`config.mk`:
```
export PLATFORM = asap7
export DESIGN_NAME = oai22_bank_actmon
export DESIGN_NICKNAME = d
export VERILOG_FILES = /design/src/rtl/oai22_bank_actmon.sv
export SDC_FILE = /design/constraint.sdc
export NUM_CORES = 1
export LEC_CHECK = 0
export ABC_CLOCK_PERIOD_IN_PS = 372
export BUFFER_PORTS_ARGS = -buffer_cell BUFx4_ASAP7_75t_R
export CAP_MARGIN = 20
export CORE_ASPECT_RATIO = 1.75
export CORE_MARGIN = 1
export CORE_UTILIZATION = 30
export CORNER = TC
export DETAILED_ROUTE_END_ITERATION = 10
export PLACE_DENSITY = 0.54
export SYNTH_ARGS = -nofsm -noshare
export SYNTH_HDL_FRONTEND = slang
export SYNTH_SLANG_ARGS = --single-unit
```
`constraint.sdc`:
```
# times in ps, capacitances in fF
create_clock -name CLK -period 372 [get_ports CLK]
set_input_delay 0 -clock CLK [delete_from_list [all_inputs] [get_ports CLK]]
set_output_delay 0 -clock CLK [all_outputs]
set_load 1 [all_outputs]
```
`src/rtl/oai22_bank_actmon.sv`:
```
// oai22_bank_actmon: pipelined bank of OAI22 channels with per-channel
// output-toggle counters and a request/acknowledge counter readout port.
module oai22_bank_actmon #(
    parameter int CH    = 4,
    parameter int CNT_W = 16,
    parameter int SEL_W = 2
) (
    input  logic             CLK,
    input  logic             RSTB,
    input  logic             EN,
    input  logic [CH-1:0]    IN1,
    input  logic [CH-1:0]    IN2,
    input  logic [CH-1:0]    IN3,
    input  logic [CH-1:0]    IN4,
    output logic [CH-1:0]    QN,
    input  logic             CLR,
    input  logic             RD_REQ,
    input  logic [SEL_W-1:0] RD_SEL,
    output logic             RD_ACK,
    output logic [CNT_W-1:0] RD_DATA,
    output logic [CH-1:0]    SAT
);
    typedef enum logic [1:0] {S_IDLE, S_ACK, S_WAIT} state_t;
    state_t state, nxt;
    logic [CH-1:0] r1, r2, r3, r4, qn_nxt, tog;
    logic [CNT_W-1:0] cnt [CH];
    logic [CNT_W-1:0] sel_cnt;
    assign qn_nxt = ~((r1 | r2) & (r3 | r4));
    assign tog    = qn_nxt ^ QN;
    always_ff @(posedge CLK or negedge RSTB) begin
        if (!RSTB) begin
            r1 <= '0;
            r2 <= '0;
            r3 <= '0;
            r4 <= '0;
            QN <= '1;
        end else begin
            if (EN) begin
                r1 <= IN1;
                r2 <= IN2;
                r3 <= IN3;
                r4 <= IN4;
            end
            QN <= qn_nxt;
        end
    end
    // Saturated channels keep their count; further toggles only latch SAT.
    always_ff @(posedge CLK or negedge RSTB) begin
        if (!RSTB) begin
            SAT <= '0;
            for (int c = 0; c < CH; c++) cnt[c] <= '0;
        end else if (CLR) begin
            SAT <= '0;
            for (int c = 0; c < CH; c++) cnt[c] <= '0;
        end else begin
            for (int c = 0; c < CH; c++) begin
                if (tog[c]) begin
                    if (cnt[c] == '1) SAT[c] <= 1'b1;
                    else cnt[c] <= cnt[c] + CNT_W'(1);
                end
            end
        end
    end
    // Out-of-range selects fall through to zero.
    always_comb begin
        sel_cnt = '0;
        for (int c = 0; c < CH; c++)
            if (RD_SEL == SEL_W'(c)) sel_cnt = cnt[c];
    end
    always_comb begin
        nxt    = (state == S_IDLE) ? (RD_REQ ? S_ACK : S_IDLE) :
                 (state == S_ACK)  ? S_WAIT :
                 (RD_REQ ? S_WAIT : S_IDLE);
        RD_ACK = (state == S_ACK);
    end
    always_ff @(posedge CLK or negedge RSTB) begin
        if (!RSTB) begin
            state   <= S_IDLE;
            RD_DATA <= '0;
        end else begin
            state <= nxt;
            if (state == S_IDLE && RD_REQ) RD_DATA <= sel_cnt;
        end
    end
endmodule

```
# --- Yosys cells after proc, flatten, opt, wreduce, memory -nomap -nowiden ---
# Index checks and enable logic that the tools add are counted.
word_totals:
  register_bits: 106
  latch_bits: 0
  ram_bits: 0
  romBits: 0
  wordCells: 81
  n_memories: 0
op_classes:
  add_sub_neg: 4
  mul: 0
  div_mod_pow: 0
  magnitude_cmp: 0
  eq_ne: 12
  shift: 0
  muxes: 26
  n_bitwise: 5
  reduce_logical: 19
ops:
  columns: ["cell", "count"]
  rows:
  - ["2-to-1 mux 16 bit", 12]
  - ["adder 16 x 1 -> 16 bit, second input constant", 4]
  - ["equality test 16 bit, second input constant", 4]
  - ["2-to-1 mux 64 bit", 1]
  - ["AND reduction 2 bit", 8]
  - ["nonzero test 2 bit", 8]
  - ["2-to-1 mux 1 bit", 9]
  - ["!= test 2 bit, second input constant", 4]
  - ["OR 4 bit", 2]
  - ["2-to-1 mux 2 bit", 3]
  - ["bitwise AND 4 bit", 1]
  - ["equality test 2 x 1 -> 1 bit, second input constant", 2]
  - ["equality test 2 bit, second input constant", 2]
  - ["zero test 2 bit", 2]
  - ["2-to-1 mux 4 bit", 1]
  - ["NOT 4 bit", 1]
  - ["XOR 4 bit", 1]
  - ["logical AND 1 bit", 1]

# --- Depth between registers and ports, before layout ---
logic_depth:
  ltp_word: 6
  depth_mapped: 8
  mapped_depth_nobuf: 5

# --- Worst setup path after synthesis ---
# No wires, ideal clock.
synth_timing:
  kind: "reg-to-reg"
  startpoint: "register cnt[51] (netlist bit)"
  endpoint: "register cnt[61] (netlist bit)"
  setup_ps: 26.0
  t_arrival_ps: 298.7
  required_time_ps: 346.0
  slack_ps: 47.3
  path_stages_with_launch: 7
  path_buffers: 1
  path_cell_list: "DFFASRHQNx1 -> OR5x1 -> OR5x1 -> BUFx6f -> OR3x1 -> OA211x2 -> AOI21x1"
synth_via:
  elab_chain_len: 4
synth_rtl:
  columns: ["element", "line_no", "text"]
  rows:
  - ["start: declaration", "26", "logic [CNT_W-1:0] cnt [CH];"]
  - ["start signal: indexed assignment", "59", "else cnt[c] <= cnt[c] + CNT_W'(1);"]
  - ["adder 16 x 1 -> 16 bit", "59", null]
  - ["2-to-1 mux 16 bit", "58", "if (cnt[c] == '1) SAT[c] <= 1'b1;"]
  - ["2-to-1 mux 16 bit", "57", "if (tog[c]) begin"]
  - ["2-to-1 mux 64 bit", "52", "end else if (CLR) begin"]
# Parallel ways exist; a longest one is shown, timed or not. The select of a mux whose other input is x is not followed.
# A chain may end at the register's enable or synchronous reset.

# --- Final worst setup path ---
layout_timing:
  startpoint: "register cnt[18] (netlist bit)"
  endpoint: "register cnt[25] (netlist bit)"
# Same word-level chain as after synthesis.

==> metrics.md <==
| Metric | Value |
|---|---|
| Total Routing Usage GR | 6.93% |
| Diodes inserted | 0 |
| Critical path arrival | roughly 370 ps |
| M2 usage | between 10% and 20% |
| Vias in the first global route | 5923 |
| First-pass iteration count of the detailed router | 3 |
| CP Max Fanout | 12 |
| Synth async-reset ratio | 100% |
| PwrDens | 8150 nW/um^2 |
| Sequential fraction of the synthesis area | between 40 and 50% |
| PortBufs | 47 |
| Seq cells post-synth | roughly 110 |
| Largest net degree at the start of global routing | 59 |
| Maxcap violations | 0 |
| Routability congestion estimate | 0.557 |
| Die W | 15.0 microns |
| Worst-skew pair later-pin latency | between 50 and 60 ps |
| Cell taking the most area after synthesis | DFFASRHQNx1 |
| Avg Synthesized Cell Area | ~0.15 sq um |
| VDD IR-drop max | slightly below 3 mV |
| Detailed placer's ending HPWL | roughly 1500 microns |
| Final Util | 37.5% |
| Die H | 24.7 microns |
| Kind of critical path | flop to flop |
| Synth top cells by count | DFFASRHQNx1 (106), INVx1 (60), AO21x1 (53), OA21x2 (46), NOR2x1 (37) |
| TritonCTS clock tree | done |
| Final Cell Area | between 100 and 150 sq um |
| Max-slew violations | 0 |
| Total CTS buffers | 9 |
| Ports | between 40 and 50 |
| Cts hold-fix bufs | 57 |
| Gr busiest metal | M3 |
| Status | finished clean |
| Leakage power | between 70 and 80 nW |
| Die Area | approximately 370 sq um |
| Drt total wl | between 2000 and 2500 microns |
| GR Util M4 | around 2.0% |
| # setup viols final | 0 |
| Post-synthesis cell count | 609 |
| Tightest Pin Transition | between 100 and 150 ps |
| Startpoint types | flop |
| Total negative slack | 0 ps |
| Wire per inst | 2.10 microns |
| Relative slew slack | roughly 57% |
| Peak Freq | 3.03 GHz |
| Count of cell types in the netlist | 34 |
| Row cnt | 83 |
| Crit end category | flop |
| Placement Cell Area | approximately 100 sq um |
| Top FF cell, synth | DFFASRHQNx1 |
| Mapped cell area | between 80 and 90 sq um |
| Top area cells in the synthesized netlist | DFFASRHQNx1 (45%), OA21x2 (5.3%), AO21x1 (5.2%) |
| Worst-path clk slew | 20 ps |
| CTS H-tree lvls | 3 |
| Number of routed nets with antenna violations | 0 |
| Pre-CTS setup slack | 43.8 ps |
| Share of the synthesized area in the top cell type | ~45% |
| Share of post-route cells with drive strength above 1 | 33.4% |
| CTS sink count | 106 |
| Req. time, crit path | 412 ps |
| Number of vias per cell | between 6 and 7 |
| Global-route wire length before repair | 3190 microns |
| Nets@finish | 836 |
| GR Layer Usage M3 | 16.5% |
| CTS Root Cell | BUFx8 |
| Hold WC Path Type | input pin to flop |
| Initial DRC Count | roughly 100 |
| RSZ-0062 raised after global routing | no |
| Via count | 6305 |
| Postcts setup bufs | 0 |
| Core ar. | around 290 sq um |
| Clock skew | 4.24 ps |
| Layout overhead on the synthesized area | 22.9% |
| Yosys warnings | 1 |
| Drt drc | 0 |
| Final hold violations | 0 |
| Starting Density | slightly above 30% |
| Total grt overflow | 0 |
| Overall Power | 0.884 mW |
| Min setup slack post-route | 42.0 ps |
| Fin crit period | about 330 ps |
| Tcrit/Tclk final | around 89% |
| CTS max path bufs | 2 |
| Top-count cell post-synth | DFFASRHQNx1 |
## worst paths after layout
kind / from / endpoint / slack (ps) / depth (start not counted)
worst max register to register: cnt[18]$_DFFE_PN0P_ / cnt[25]$_DFFE_PN0P_ / 42 / 5
worst min register to register: RD_DATA[11]$_DFFE_PN0P_ / RD_DATA[11]$_DFFE_PN0P_ / 58 / 1
min in group asynchronous: RSTB / cnt[9]$_DFFE_PN0P_ / 10 / 5
worst min-delay path: RD_REQ / state[1]$_DFF_PN0_ / 5 / 4
worst max-delay path: cnt[18]$_DFFE_PN0P_ / cnt[25]$_DFFE_PN0P_ / 42 / 5
max in group asynchronous: RSTB / cnt[30]$_DFFE_PN0P_ / 306 / 5
## through the flow
step	hold slack, ps	instances
after floorplan	-26.7	714
after global placement	31.2	911
after detailed placement	31.4	911
after CTS	1.47	984
after global routing	1.75	984
final	5.38	984
## power breakdown
part	internal [mW]	switching [mW]
Clock	0.130	0.117
Combinational	0.159	0.149
Sequential	0.301	0.0290
## routing by layer
metal,part of all wire [%],wire [microns]
M2,34,705
M3,59,1210
M4,5.3,109
M5,1.8,38
M6,0,0
M7,0,0
## cell usage in the layout, fill, tap and decap left out, drive strengths merged
| master | count |
|---|---|
| OAI22 | 1 |
| NOR2 | 37 |
| AO31 | 2 |
| OA21 | 46 |
| AO32 | 5 |
| OR5 | 9 |
| XNOR2 | 11 |
| INV | 62 |
| TIEHI | 106 |
| AOI21 | 15 |
| NOR3 | 7 |
| XOR2 | 2 |
| NAND3 | 2 |
| AO222 | 9 |
| AO22 | 6 |
| OAI21 | 17 |
| AND2 | 25 |
| AO21 | 53 |
| AND4 | 4 |
| AO211 | 1 |
| OR3 | 35 |
| AO221 | 2 |
| AOI22 | 4 |
| BUF | 139 |
| OR2 | 11 |
| DFFASRHQN | 106 |
| OA211 | 23 |
| AND3 | 16 |
| AND5 | 1 |
| OA33 | 1 |
| AOI211 | 7 |
| NAND2 | 33 |
| OR4 | 20 |
## cell families after synthesis
family          count (synthesis)  synth area share (%)
buf+inv                        97                  6.19
compound gates                192                  24.7
xor+xnor                       13                  2.36
flops                         106                  45.5
other cells                     1                0.0495
simple gates                  200                  21.3
## state kept, by name (all words and copies together), names as in the netlist
name	cells
QN	4
RD_DATA	16
SAT	4
cnt	64
r1	4
r2	4
r3	4
r4	4
state	2
## worst max-delay path, cell delays in order (launching register included)
cell	delay [ps]
DFFASRHQNx1	78
OR5x1	74
NOR2x1	37
AO22x1	67
AO21x1	28
AO32x1	25
## final cells by class
class                   instances  area [sq um]
fillers                      1414           181
multi-input cells             405          42.7
flip-flops and latches        106          40.2
repair buffers                125          11.0
well taps                     166          4.84
tie cells                     106          4.64
inverters                      60          2.64
clock buffers                  14          2.43
clock inverters                 2         0.175
Note: power is estimated with default switching activity, not from simulation.
